==> src/rtl/chunked_serial_adder.sv <==
// Multi-cycle WIDTH-bit add/subtract that ripples CHUNK bits per clock behind
// valid/ready handshakes; reports carry-out (no-borrow in sub) and signed overflow.
//   state | meaning
//   IDLE  | waiting for operands (in_ready high once out of reset)
//   RUN   | one CHUNK slice of the sum per cycle, N cycles
//   DONE  | result held until the consumer takes it
module chunked_serial_adder #(
  parameter int WIDTH = 64,
  parameter int CHUNK = 8
) (
  input  logic             clk,
  input  logic             rst_n,
  input  logic             in_valid_i,
  output logic             in_ready_o,
  input  logic [WIDTH-1:0] a_i,
  input  logic [WIDTH-1:0] b_i,
  input  logic             c_in_i,
  input  logic             sub_i,
  output logic             out_valid_o,
  input  logic             out_ready_i,
  output logic [WIDTH-1:0] sum_o,
  output logic             c_out_o,
  output logic             ovf_o
);

  localparam int N  = WIDTH / CHUNK;
  localparam int KW = (N > 1) ? $clog2(N) : 1;

  if (CHUNK < 1 || CHUNK > WIDTH) begin : g_bad_chunk
    $error("chunked_serial_adder: CHUNK must be in 1..WIDTH");
  end else if (WIDTH % CHUNK != 0) begin : g_bad_multiple
    $error("chunked_serial_adder: WIDTH must be a multiple of CHUNK");
  end

  typedef enum logic [1:0] {IDLE, RUN, DONE} state_t;

  state_t           state_q, state_d;
  logic             in_ready_q, in_ready_d;
  logic [WIDTH-1:0] a_q, a_d;
  logic [WIDTH-1:0] beff_q, beff_d;
  logic             carry_q, carry_d;
  logic [WIDTH-1:0] sum_q, sum_d;
  logic [KW-1:0]    k_q, k_d;
  logic             c_out_q, c_out_d;
  logic             ovf_q, ovf_d;

  int               idx;
  logic [CHUNK-1:0] a_chunk;
  logic [CHUNK-1:0] b_chunk;
  logic [CHUNK:0]   chunk_res;

  always_comb begin
    idx       = int'(k_q) * CHUNK;
    a_chunk   = a_q[idx +: CHUNK];
    b_chunk   = beff_q[idx +: CHUNK];
    chunk_res = {1'b0, a_chunk} + {1'b0, b_chunk} + {{CHUNK{1'b0}}, carry_q};
  end

  always_comb begin
    state_d = state_q;
    a_d     = a_q;
    beff_d  = beff_q;
    carry_d = carry_q;
    sum_d   = sum_q;
    k_d     = k_q;
    c_out_d = c_out_q;
    ovf_d   = ovf_q;
    unique case (state_q)
      IDLE: begin
        if (in_ready_q && in_valid_i) begin
          a_d     = a_i;
          beff_d  = sub_i ? ~b_i : b_i;
          carry_d = c_in_i ^ sub_i;
          sum_d   = '0;
          k_d     = '0;
          state_d = RUN;
        end
      end
      RUN: begin
        sum_d[idx +: CHUNK] = chunk_res[CHUNK-1:0];
        carry_d             = chunk_res[CHUNK];
        if (k_q == KW'(N - 1)) begin
          // MSB of the final slice is the sign bit of the finished sum.
          c_out_d = chunk_res[CHUNK];
          ovf_d   = (a_q[WIDTH-1] == beff_q[WIDTH-1]) &&
                    (chunk_res[CHUNK-1] != a_q[WIDTH-1]);
          k_d     = '0;
          state_d = DONE;
        end else begin
          k_d = k_q + 1'b1;
        end
      end
      DONE: begin
        if (out_ready_i) state_d = IDLE;
      end
      default: state_d = IDLE;
    endcase
    in_ready_d = (state_d == IDLE);
  end

  always_ff @(posedge clk or negedge rst_n) begin
    if (!rst_n) begin
      state_q    <= IDLE;
      in_ready_q <= 1'b0;
      a_q        <= '0;
      beff_q     <= '0;
      carry_q    <= 1'b0;
      sum_q      <= '0;
      k_q        <= '0;
      c_out_q    <= 1'b0;
      ovf_q      <= 1'b0;
    end else begin
      state_q    <= state_d;
      in_ready_q <= in_ready_d;
      a_q        <= a_d;
      beff_q     <= beff_d;
      carry_q    <= carry_d;
      sum_q      <= sum_d;
      k_q        <= k_d;
      c_out_q    <= c_out_d;
      ovf_q      <= ovf_d;
    end
  end

  assign in_ready_o  = in_ready_q;
  assign out_valid_o = (state_q == DONE);
  assign sum_o       = sum_q;
  assign c_out_o     = c_out_q;
  assign ovf_o       = ovf_q;

endmodule
==> config.mk <==
export PLATFORM = asap7
export DESIGN_NAME = chunked_serial_adder
export DESIGN_NICKNAME = d
export VERILOG_FILES = /design/src/rtl/chunked_serial_adder.sv
export SDC_FILE = /design/constraint.sdc
export NUM_CORES = 1
export LEC_CHECK = 0
export ABC_AREA = 1
export CORE_MARGIN = 0.5
export CORE_UTILIZATION = 60
export CORNER = TC
export CTS_CLUSTER_DIAMETER = 20
export DETAILED_ROUTE_END_ITERATION = 6
export DONT_BUFFER_PORTS = 1
export GPL_ROUTABILITY_DRIVEN = 1
export GPL_TIMING_DRIVEN = 0
export PLACE_DENSITY = 0.87
export SYNTH_ARGS = -nofsm -noshare
export SYNTH_HDL_FRONTEND = slang
export SYNTH_SLANG_ARGS = --single-unit
==> constraint.sdc <==
# times in ps, capacitances in fF
create_clock -name clk -period 670 [get_ports clk]
set_input_delay 0 -clock clk [delete_from_list [all_inputs] [get_ports clk]]
set_output_delay 0 -clock clk [all_outputs]
set_load 1 [all_outputs]
# ---- After elaboration in Yosys (flattened, before gate mapping)
# Cells that the tools add are included.
dict set report classes {
  n_addsub 4
  eq_ne 6
  shifts 4
  n_mux 13
  n_bitwise 2
  n_reduce_logical 8
}
# cell count
set op_table {}
lappend op_table {{two-way mux 64 bit} 2}
lappend op_table {{case mux 64 bit (2 select lines)} 1}
lappend op_table {{indexed part select 64 x 7 -> 8 bit} 2}
lappend op_table {{bitwise mux 64 bit} 1}
lappend op_table {{NOT 64 bit} 1}
lappend op_table {{variable shift 8 x 33 -> 64 bit, first input constant} 1}
lappend op_table {{indexed part select 8 x 33 -> 64 bit} 1}
lappend op_table {{negation 6 -> 33 bit} 1}
lappend op_table {{adder 8 x 8 -> 9 bit} 1}
lappend op_table {{adder 9 x 1 -> 9 bit} 1}
lappend op_table {{two-way mux 2 bit} 3}
lappend op_table {{two-way mux 3 bit} 2}
lappend op_table {{case mux 2 bit (3 select lines)} 1}
lappend op_table {{case mux 3 bit (2 select lines)} 1}
lappend op_table {{AND reduction 2 bit} 3}
lappend op_table {{zero test 2 bit} 2}
lappend op_table {{adder 3 x 1 -> 3 bit, second input constant} 1}
lappend op_table {{equality test 3 bit, second input constant} 1}
lappend op_table {{equality test 2 x 1 -> 1 bit, second input constant} 1}
lappend op_table {{equality test 2 bit, second input constant} 1}
lappend op_table {{logical AND 1 bit} 2}
lappend op_table {{inequality test 2 bit, second input constant} 1}
lappend op_table {{case mux 1 bit (2 select lines)} 1}
lappend op_table {{nonzero test 2 bit} 1}
lappend op_table {{4 further kinds} 4}
dict set report totals {
  regBits 201
  in_bits 134
  out_inout_bits 68
  word_cells 46
}

# ---- Logic depth before layout (Yosys ltp)
# Gate-level depths: netlist (run 1).
dict set report depth {
  depth_word 6
  ltp_mapped 20
  depth_no_buf 18
}

# ---- Least setup slack after synthesis (run 1)
# Ideal clock, no wire load.
dict set report synth_timing {
  path_type {flip-flop to flip-flop}
  startpoint {register k_q[0]}
  endpoint {register ovf_q (netlist: ovf_o)}
  setup_ps 19.8
  t_arrival_ps 555.7
  required_ps 650.2
  setup_slack_ps 94.5
  path_stages_with_launch 21
  path_buffers 3
  period_less_slack_ps 575.5
  path_cell_list {DFFASRHQNx1 -> BUFx12f -> INVx4 -> NOR2x2 -> BUFx6f -> BUFx2 -> AO22x1 -> AO21x1 -> OAI22x1 -> FAx1 -> INVx1 -> AOI21x1 -> OAI21x1 -> OAI21x1 -> AND2x2 -> OA21x2 -> FAx1 -> INVx1 -> AND3x1 -> OA21x2 -> AO21x1}
}
dict set report synth_between {
  elab_chain_len 5
  word_cells_on_any_way 8
  classes_between {add/sub (2); eq/ne (2); shift (2); reduce/logical (2)}
}
# element line
set synth_rtl {}
lappend synth_rtl {{start: declaration} 43} ;# logic [KW-1:0] k_q, k_d;
lappend synth_rtl {{start signal: assignment} 119} ;# k_q <= k_d;
lappend synth_rtl {{indexed part select 64 x 7 -> 8 bit, on equally long branches} {54, 55}}
lappend synth_rtl {{adder 8 x 8 -> 9 bit} 56} ;# chunk_res = {1'b0, a_chunk} + {1'b0, b_chunk} + {{CHUNK{1'b0}}, carry_q};
lappend synth_rtl {{adder 9 x 1 -> 9 bit} 56}
lappend synth_rtl {{inequality test 1 bit} 86} ;# (chunk_res[CHUNK-1] != a_q[WIDTH-1]);
lappend synth_rtl {{logical AND 1 bit} 85} ;# ovf_d = (a_q[WIDTH-1] == beff_q[WIDTH-1]) &&
lappend synth_rtl {{end signal: assignment} 121} ;# ovf_q <= ovf_d;
lappend synth_rtl {{end: declaration} 45} ;# logic ovf_q, ovf_d;
# Parallel ways exist; a longest one is shown, timed or not.
# A chain may end at the register's enable or synchronous reset.

# ---- Final worst setup path (run 1)
# Same ends and word-level chain as after synthesis.

==> out/metrics.csv, run 1 <==
stage,metric,value,unit
outcome,outcome,"finished, violations left",
outcome,failed_checks,"negative hold slack, negative setup slack",
drt,vias,16100,
grt,grt_pass1_wl,6.27,mm
synth,synth_cell_types,33,
sta,final-hold-violation-count,1,
sta,finalSetupViolations,9,
critical_path,r2r_start,k_q[0]$_DFFE_PN0P_,
sta,hold_slack,-0.285,ps
critical_path,crit_type,reg -> reg,
floorplan,start_util,0.608,
grt,grt_usage,0.164,
run,cap_violations,0,
layout,final_cell_count_no_fill,2108,
critical_path,timing.rr.end,ovf_o$_DFFE_PN0P_,
drt,drtIter0Drc,508,
floorplan,die_x,17.4,microns
clock_tree,cts_root_buf,BUFx4,
drt,m2Wirelength,1.29,mm
grt,grt_max_degree,202,
floorplan,core,264,sq um
placed_design,gp_congestion,0.566,
floorplan,dieArea,301,sq um
sta,setup_slack,-20.6,ps
clock_tree,numCtsBuffers,24,
floorplan,rows,60,
synth,synth_ff_type,DFFASRHQNx1,
sta,slew_headroom,0.336,
synth,async_flop_share,1.00,
hold_path,holdPathEnd,a_q[46]$_DFFE_PN0P_,
grt,overflow,0,
synth,synth_top_area_frac,0.474,
layout,fill_cells,760,
sta,finClkSkew,8.97,ps
placed_design,place_hpwl,2.67,mm
floorplan,io_pins,202,
floorplan,die_height,17.4,microns
sta,tightest_slew,213,ps
clock_tree,clk_latency,102,ps
drt,m4_length,1.03,mm
clock_tree,clk_pin_slew_worst_paths,18,ps
grt,first_global_vias,11900,
critical_path,critical_path_required,749,ps
drt,detail_route.vias_per_cell,7.63,
critical_path,cp-start-kind,flip-flop,
critical_path,cp-end-kind,flip-flop,
layout,nets,2109,
hold_path,hp-class,in -> reg,
drt,ant_nets,0,
clock_tree,cts_num_sinks,201,
synth,synth-seq-cells,201,
drt,dr.pass1.iters,4,
layout,post-route-util,0.855,
sta,period_minus_slack,691,ps
synth,ys_seq_area_frac,0.474,
critical_path,crit_fanout,10,
synth,avgSynthCellArea,0.144,sq um
synth,synth_top_cells_by_area,"DFFASRHQNx1, AO21x1, XOR2x2",
synth,synthTopCellsByCount,"DFFASRHQNx1, INVx1, AO21x1, AND3x1, NOR2x1",
critical_path,rrSetupSlack,-21,ps
drt,routedWlPerCell,2.70,microns
synth,syn_inst,1117,
placed_design,place_inst,1437,
layout,areaGrowthSynthToFinish,40.7,%
drt,drc_errors,0,
power,peakVddDrop,0.00600,V
sta,fmax,1450,MHz
synth,syn_area,161,sq um
drt,routed_wl,5.68,mm
drt,dr_wl_m3,2.88,mm
synth,synth_top_area_cell,DFFASRHQNx1,
critical_path,worstPathArrival,769,ps
hold_path,hold-path-cell-count,7,
placed_design,port_buffers,0,
sta,slew_viol_final,0,
power,p_leak,0.163,uW
layout,drive_above_1_share,0.428,
clock_tree,clockBufferDepth,3,
clock_tree,cts_tree,built,
layout,antenna_cells,0,
sta,fin_crit_sh,1.03,
power,powerDensity,10700,nW/um^2
clock_tree,cts_htree_levels,1,
critical_path,r2r_cells,20,
synth,synth_most_common_cell,DFFASRHQNx1,
hold_path,hp-start,a_i[46],
synth,yosysWarnings,1,
## routing by layer
| layer | up-vias | share of wire | global-route usage |
|---|---|---|---|
| M2 | 8012 | 0.23 | 0.350 |
| M1 | 5162 | - | - |
| M5 | 12 | 0.085 | 0.0432 |
| M3 | 2399 | 0.51 | 0.359 |
| M7 | - | 0 | 0 |
| M4 | 500 | 0.18 | 0.0513 |
| M6 | 0 | 0.00070 | 0 |
## how the worst max path moves through the flow
stage                        from                end  slack [ps]  depth (start not counted)
3_3_place_gp   k_q[0]$_DFFE_PN0P_  ovf_o$_DFFE_PN0P_          32                         20
2_1_floorplan  k_q[0]$_DFFE_PN0P_  ovf_o$_DFFE_PN0P_          95                         20
3_5_place_dp   k_q[0]$_DFFE_PN0P_  ovf_o$_DFFE_PN0P_          25                         20
4_1_cts        k_q[0]$_DFFE_PN0P_  ovf_o$_DFFE_PN0P_          17                         20
5_1_grt        k_q[0]$_DFFE_PN0P_  ovf_o$_DFFE_PN0P_         -23                         20
6_report       k_q[0]$_DFFE_PN0P_  ovf_o$_DFFE_PN0P_         -21                         20
## final cells by class
class | count | area (sq um) | share of cell area
well taps | 120 | 3.50 | 0.0155
clock buffers | 41 | 5.93 | 0.0263
clock inverters | 1 | 0.321 | 0.00142
flip-flops and latches | 201 | 76.2 | 0.337
tie cells | 201 | 8.79 | 0.0389
multi-input cells | 645 | 69.4 | 0.307
repair buffers | 629 | 46.8 | 0.207
plain buffers | 71 | 6.17 | 0.0273
inverters | 199 | 8.86 | 0.0392
## timing repair
item / in CTS / in global routing
setup endpoints to repair: 0 / 1
hold buffers: 299 / 327
hold endpoints to repair: 332 / 176
setup buffers: 0 / 1
## critical path, cell delays in order, from the launching register on
cell and delay, ps:
DFFASRHQNx1 68, BUFx12f 26, INVx4 12, NOR2x2 39, BUFx6f 39, BUFx2 40
AOI22x1 20, OA21x2 22, AO32x1 38, FAx1 40, INVx1 32, OAI21x1 23
OAI21x1 18, OAI21x1 20, AND2x2 24, OA21x2 24, FAx1 76, INVx2 22
AND3x1 30, OA21x2 24, AO21x1 17
## power breakdown
group	leakage [uW]	switching (uW)	internal, uW	total [uW]
Clock	0.00787	135	164	298
Sequential	0.0329	87.0	546	633
Combinational	0.122	877	597	1470
## registers in the layout, indices dropped and copies added, names as in the netlist
signal / cells
a_q: 64
k_q: 3
state_q: 2
carry_q: 1
sum_o: 64
beff_q: 64
c_out_o: 1
ovf_o: 1
in_ready_o: 1
## through the flow
step / worst slack [ps] / power [uW] / instance area, sq um / TNS, ps / hold WS [ps]
after CTS: 16.7 / 2180 / 201 / 0 / -60.6
after global placement: 32.1 / 1740 / 173 / 0 / -9.96
final: -20.6 / 2410 / 226 / -81.4 / -0.285
after global routing: -22.7 / 2440 / 226 / -120 / -2.67
after floorplan: 94.5 / 1590 / 169 / 0 / -21.2
after detailed placement: 24.7 / 1760 / 173 / 0 / -12.3
## logic make-up after synthesis
logic type | Yosys count | synth area share
other | 1 | 0.000272
and+or+nand+nor | 249 | 0.139
buffers and inverters | 270 | 0.0935
DFF | 201 | 0.474
adders and majority gates | 4 | 0.00463
AOI/OAI and AO/OA | 320 | 0.216
xor gates and xnor gates | 72 | 0.0719
## cell usage in the layout (no fill, tap or decap), drive strengths merged
| cell | instances |
|---|---|
| AOI21 | 29 |
| OA21 | 10 |
| XNOR2 | 2 |
| OAI22 | 20 |
| MAJ | 1 |
| DFFASRHQN | 201 |
| TIEHI | 201 |
| AO221 | 4 |
| AO21 | 141 |
| NOR2 | 84 |
| AO22 | 8 |
| CKINVDC | 1 |
| INV | 199 |
| OAI21 | 44 |
| XOR2 | 70 |
| AND2 | 3 |
| OR2 | 2 |
| AND3 | 108 |
| OA22 | 3 |
| BUF | 741 |
| FA | 3 |
| OR3 | 1 |
| NAND2 | 51 |
| AO32 | 35 |
| AOI22 | 26 |
No activity file was read; power rests on OpenSTA's default activity.
==> run 2: changes to the inputs <==
- REMOVE_ABC_BUFFERS: unset -> 1
==> run 2 against run 1 <==
  * The run now ends clean
  * Register-to-register slack better by 43 ps
  * Critical path depth down 1
  * Worst hold slack better by 2.5 ps
  * Critical path type unchanged
  * Non-clock buffer count down 40
  * Final area down 0.83%
  * Core utilization down 0.71 points
==> out/metrics.csv, run 2 (synthesized netlist as in run 1, its figures left out) <==
stage,metric,value,unit,change
sta,fin_setup_tns,0,ps,was -81.4 ps
layout,nets,2071,,"was 2,109"
placed_design,port_buffers,0,,unchanged
placed_design,place_inst,1376,,"was 1,437"
clock_tree,clk_pin_slew_worst_paths,16,ps,was 18 ps
drt,drtIter0Drc,492,,was 508
sta,finalSetupViolations,0,,was 9
power,p_leak,0.163,uW,about the same
power,powerDensity,10600,nW/um^2,"was 10,700 nW/um^2"
grt,grt_usage,0.157,,was 0.164
layout,final_common_cell,BUFx2,,unchanged
grt,grt_max_degree,202,,unchanged
critical_path,crit_fanout,30,,was 10
layout,post-route-util,0.848,,was 0.855
sta,tightest_slew,216,ps,was 213 ps
sta,period_minus_slack,648,ps,was 691 ps
power,peakVddDrop,0.00638,V,was 0.00600 V
floorplan,io_pins,202,,unchanged
layout,fin_area,224,sq um,was 226 sq um
critical_path,cp-end-kind,flip-flop,,unchanged
critical_path,critical_path_required,745,ps,was 749 ps
sta,rsz0062_at_grt,false,,
floorplan,rows,60,,unchanged
layout,final_cell_count_no_fill,2067,,"was 2,108"
sta,slew_viol_final,0,,unchanged
clock_tree,cts_htree_levels,1,,unchanged
hold_path,hold-path-cell-count,7,,unchanged
clock_tree,clk_latency,99,ps,was 102 ps
layout,antenna_cells,0,,unchanged
layout,layout_common_cells,"BUFx2, DFFASRHQNx1, TIEHIx1",,unchanged
sta,fmax,1540,MHz,was 1450 MHz
drt,vias,15400,,"was 16,100"
run,cap_violations,0,,unchanged
critical_path,worstPathArrival,723,ps,was 769 ps
sta,setup_slack,22.1,ps,was -20.6 ps
sta,final-hold-violation-count,0,,was 1
drt,dr.pass1.iters,4,,unchanged
floorplan,core,264,sq um,unchanged
sta,finClkSkew,9.21,ps,was 8.97 ps
layout,areaGrowthSynthToFinish,39.5,%,was 40.7%
critical_path,r2r_cells,19,,was 20
placed_design,gp_congestion,0.543,,was 0.566
placed_design,post-place-ws,-214,ps,was 24.7 ps
grt,grt_pass1_wl,6.01,mm,was 6.27 mm
sta,fin_crit_sh,0.967,,was 1.03
critical_path,cp-start-kind,flip-flop,,unchanged
drt,ant_nets,0,,unchanged
placed_design,post_dp_cell_area,169,sq um,was 173 sq um
floorplan,die_x,17.4,microns,unchanged
floorplan,die_height,17.4,microns,unchanged
outcome,outcome,completed,,"was finished, violations left"
grt,overflow,0,,unchanged
critical_path,crit_type,reg -> reg,,unchanged
clock_tree,cts_num_sinks,201,,unchanged
layout,drive_above_1_share,0.416,,was 0.428
drt,drc_errors,0,,unchanged
clock_tree,cts_root_buf,BUFx4,,unchanged
clock_tree,clockBufferDepth,3,,unchanged
clock_tree,cts_tree,built,,unchanged
drt,routed_wl,5.36,mm,was 5.68 mm
clock_tree,numCtsBuffers,23,,was 24
sta,slew_headroom,0.326,,was 0.336
floorplan,dieArea,301,sq um,unchanged
floorplan,start_util,0.608,,unchanged
grt,first_global_vias,11500,,"was 11,900"
hold_path,hp-class,in -> reg,,unchanged
drt,detail_route.vias_per_cell,7.46,,was 7.63
drt,routedWlPerCell,2.59,microns,was 2.70 microns
placed_design,place_hpwl,2.25,mm,was 2.67 mm
## run 2: final timing paths
path	slack, ps	from	end
worst min-delay path	2	a_i[49]	a_q[49]$_DFFE_PN0P_
worst max-delay path	22	k_q[1]$_DFFE_PN0P_	ovf_o$_DFFE_PN0P_
min in group asynchronous	4	rst_n	sum_o[17]$_DFFE_PN0P_
worst max register to register	22	k_q[1]$_DFFE_PN0P_	ovf_o$_DFFE_PN0P_
max in group asynchronous	547	rst_n	beff_q[27]$_DFFE_PN0P_
worst min register to register	60	sum_o[28]$_DFFE_PN0P_	sum_o[28]$_DFFE_PN0P_
## run 2: metrics by stage
stage | power [uW] | hold WS, ps
floorplan | 1540 | -21.2
global placement | 1700 | -16.7
detailed placement | 1730 | -15.3
CTS | 2140 | -60.2
global route | 2420 | -0.876
finish | 2370 | 2.23
## run 2: worst max-delay path, stage by stage (launching register included)
cell	delay, ps
DFFASRHQNx1	68
BUFx3	36
BUFx3	36
NAND2x2	33
INVx4	40
AOI22x1	28
OA21x2	28
AO32x1	36
FAx1	37
INVx1	28
AOI21x1	17
OAI21x1	20
OAI21x1	16
AND2x2	23
OA21x2	27
FAx1	62
INVx2	21
AND3x1	26
OA21x2	21
AO21x1	16
## run 2: layer usage
layer	global-route usage	wire length, microns	vias to the layer above
M1	-	-	5086
M2	0.340	1310	7977
M3	0.351	2840	2045
M4	0.0471	904	317
M5	0.0275	302	2
M6	0	0	0
M7	0	0	-
## run 2: what timing repair did
action | 4_1_cts | 5_1_grt
endpoints found under the hold margin | 332 | 155
pin swaps | 2 | 4
endpoints found under the setup margin | 67 | 1
gates cloned | 2 | 1
hold buffers | 287 | 340
setup buffers | 10 | 9
## run 2: final cells by class
class	count	area (sq um)
Clock inverter	1	0.0729
Tie cell	201	8.79
Multi-Input combinational cell	648	69.7
Sequential cell	201	76.2
Timing Repair Buffer	660	51.5
Tap cell	120	3.50
Fill cell	897	40.1
Inverter	199	8.95
Clock buffer	37	5.34
## run 2: report_power, final
group	switching (uW)	leakage (uW)	internal [uW]
sequential	88.0	0.0329	547
combinational	863	0.123	602
clock	128	0.00702	147
total	1080	0.163	1300
==> run 3: changes to the inputs <==
- RECOVER_POWER: unset -> 100
==> run 3 against run 2 <==
  * The flow now finishes with violations (max-slew violations)
  * Non-clock buffer count unchanged
  * Worst setup slack worse by 15 ps
  * Power is 0.71% lower
  * Final cell count unchanged
  * Register-to-register slack lost 15 ps
  * Die area is the same
  * Via count decreased by 0.89%
  * Clock-buffer cell count unchanged
  * Critical endpoint is now a_q[21]$_DFFE_PN0P_
  * Largest power group unchanged
==> out/metrics.csv, run 3 (synthesized netlist as in run 1, its figures left out) <==
stage,metric,value,unit,change
drt,m2Wirelength,1.29,mm,was 1.31 mm
drt,vias,15300,,"was 15,400"
sta,slew_headroom,-0.372,,was 0.326
floorplan,rows,60,,unchanged
grt,overflow,0,,unchanged
clock_tree,cts_root_buf,BUFx4,,unchanged
critical_path,crit_fanout,55,,was 30
clock_tree,cts_htree_levels,1,,unchanged
sta,finClkSkew,8.34,ps,was 9.21 ps
sta,finalSetupViolations,0,,unchanged
sta,rsz0062_at_grt,false,,unchanged
layout,fill_cells,908,,was 897
power,p_leak,0.159,uW,was 0.163 uW
placed_design,port_buffers,0,,unchanged
floorplan,core,264,sq um,unchanged
critical_path,cp-end-kind,flip-flop,,unchanged
drt,routed_wl,5.35,mm,was 5.36 mm
clock_tree,clk_pin_slew_worst_paths,18,ps,was 16 ps
drt,dr_wl_m3,2.84,mm,about the same
critical_path,cp_num_buf_inv,6,,was 5
sta,slew_viol_final,173,,was 0
placed_design,place_hpwl,2.25,mm,unchanged
critical_path,critPathSlowestCell,AND3x1,,was DFFASRHQNx1
power,swShare,0.455,,was 0.454
power,powerDensity,10600,nW/um^2,about the same
critical_path,worstPathArrival,751,ps,was 723 ps
critical_path,crit_path_max_incr_delay,94,ps,was 68 ps
critical_path,critical_path_required,759,ps,was 745 ps
clock_tree,clk_latency,99,ps,about the same
sta,fin_crit_sh,0.989,,was 0.967
grt,first_global_vias,11500,,unchanged
floorplan,io_pins,202,,unchanged
outcome,failed_checks,max-slew violations,,
sta,setup_slack,7.17,ps,was 22.1 ps
layout,post-route-util,0.842,,was 0.848
drt,ant_nets,0,,unchanged
power,peakVddDrop,0.00630,V,was 0.00638 V
drt,dr.pass1.iters,4,,unchanged
outcome,outcome,"finished, violations left",,was completed
layout,antenna_cells,0,,unchanged
floorplan,start_util,0.608,,unchanged
layout,layout_common_cells,"BUFx2, DFFASRHQNx1, TIEHIx1",,unchanged
grt,grt_usage,0.157,,unchanged
sta,fin_setup_tns,0,ps,unchanged
drt,m4_length,923,microns,was 904 microns
sta,tightest_slew,439,ps,was 216 ps
floorplan,die_x,17.4,microns,unchanged
layout,drive_above_1_share,0.416,,about the same
critical_path,worstPathCellList,AND3x1 -> BUFx2 -> AND2x2 -> BUFx2 -> BUFx16f -> INVx3 -> BUFx24 -> AO21x1 -> BUFx2,,was BUFx3 -> BUFx3 -> NAND2x2 -> INVx4 -> AOI22x1 -> OA21x2 -> AO32x1 -> FAx1 -> INVx1 -> AOI21x1 -> OAI21x1 -> OAI21x1 -> AND2x2 -> OA21x2 -> FAx1 -> INVx2 -> AND3x1 -> OA21x2 -> AO21x1
power,pwr-share-clk,0.116,,about the same
layout,final_common_cell,BUFx2,,unchanged
critical_path,crit_family,buffers and inverters,,was compound AO/OA/AOI/OAI gates
clock_tree,numCtsBuffers,23,,unchanged
floorplan,die_height,17.4,microns,unchanged
layout,seq_area,76.2,sq um,unchanged
critical_path,crit_type,reg -> reg,,unchanged
layout,nets,2071,,unchanged
floorplan,dieArea,301,sq um,unchanged
critical_path,cpMostUsedCell,BUFx2,,was OA21x2
drt,drc_errors,0,,unchanged
layout,areaGrowthSynthToFinish,38.5,%,was 39.5%
placed_design,gp_congestion,0.543,,unchanged
hold_path,hp-class,in -> reg,,unchanged
sta,period_minus_slack,663,ps,was 648 ps
clock_tree,cts_num_sinks,201,,unchanged
grt,grt_max_degree,202,,unchanged
power,combinationalPowerShare,0.614,,was 0.617
drt,drtIter0Drc,428,,was 492
sta,fmax,1510,MHz,was 1540 MHz
power,power.internal,1280,uW,was 1300 uW
placed_design,post-place-ws,-214,ps,unchanged
drt,detail_route.vias_per_cell,7.40,,was 7.46
run,cap_violations,0,,unchanged
drt,routedWlPerCell,2.59,microns,about the same
clock_tree,cts_tree,built,,unchanged
sta,final-hold-violation-count,0,,unchanged
power,power_switching,1070,uW,was 1080 uW
grt,grt_pass1_wl,6.01,mm,unchanged
clock_tree,clockBufferDepth,3,,unchanged
power,power.share.sequential,0.269,,was 0.267
critical_path,cp-start-kind,flip-flop,,unchanged
layout,multi_input_area,69.6,sq um,was 69.7 sq um
==> run 3: cell types whose count changed in the layout (fill, tap and decap cells not counted), moves of 2 or more <==
cell | before | now
BUFx2 | 634 | 643
BUFx16f | 4 | 2
BUFx6f | 7 | 5
BUFx3 | 16 | 14
BUFx24 | 3 | 1
BUFx8 | 27 | 25
==> run 3: routing by layer <==
layer | up-vias | global-route usage
M1 | 5086 | -
M2 | 7887 | 0.340
M3 | 2013 | 0.351
M4 | 301 | 0.0471
M5 | 2 | 0.0275
M6 | 0 | 0
M7 | - | 0
==> run 3: metrics by stage <==
step / area, sq um / total power (uW) / hold slack (ps) / instances
floorplan: 163 / 1540 / -21.2 / 1246
global placement: 167 / 1700 / -16.7 / 1366
detailed placement: 169 / 1730 / -15.3 / 1376
CTS: 197 / 2140 / -60.2 / 1713
global route: 222 / 2410 / -0.855 / 2067
finish: 222 / 2360 / 1.60 / 2067
==> run 3: cell type report <==
type                    instances  share of cell area
multi-input cells             648               0.313
inverters                     199              0.0402
well taps                     120              0.0157
clock inverters                 1            0.000328
clock buffers                  37              0.0240
tie cells                     201              0.0395
flip-flops and latches        201               0.343
repair buffers                660               0.225
==> run 3: tightest hold or removal path, delay by kind of cell <==
| family | cells | cell delay [ps] |
|---|---|---|
| buffers and inverters | 5 | 83 |
| AND/OR/NAND/NOR | 1 | 14 |
| AO/OA/AOI/OAI | 1 | 16 |
==> run 3: worst paths after layout <==
check / startpoint / end / slack [ps] / depth (start not counted)
max: state_q[1]$_DFF_PN0_ / a_q[21]$_DFFE_PN0P_ / 7 / 9
min: a_i[49] / a_q[49]$_DFFE_PN0P_ / 2 / 7
max reg2reg: state_q[1]$_DFF_PN0_ / a_q[21]$_DFFE_PN0P_ / 7 / 9
min reg2reg: sum_o[35]$_DFFE_PN0P_ / sum_o[35]$_DFFE_PN0P_ / 60 / 1
max in group asynchronous: rst_n / beff_q[33]$_DFFE_PN0P_ / 390 / 8
min in group asynchronous: rst_n / sum_o[10]$_DFFE_PN0P_ / 24 / 7
==> run 3: power groups by stage <==
stage	Combinational [uW]	Sequential (uW)	Clock, uW
floorplan	893	644	0
global placement	1040	658	0
detailed placement	1070	661	0
CTS	1250	631	265
global route	1490	638	281
finish	1450	635	274
==> run 3: what timing repair did <==
item | in CTS | in global routing
pin swaps | 2 | 4
endpoints found under the hold margin | 332 | 155
hold buffers | 287 | 340
cloned | 2 | 1
setup buffers | 10 | 9
setup endpoints to repair | 67 | 1
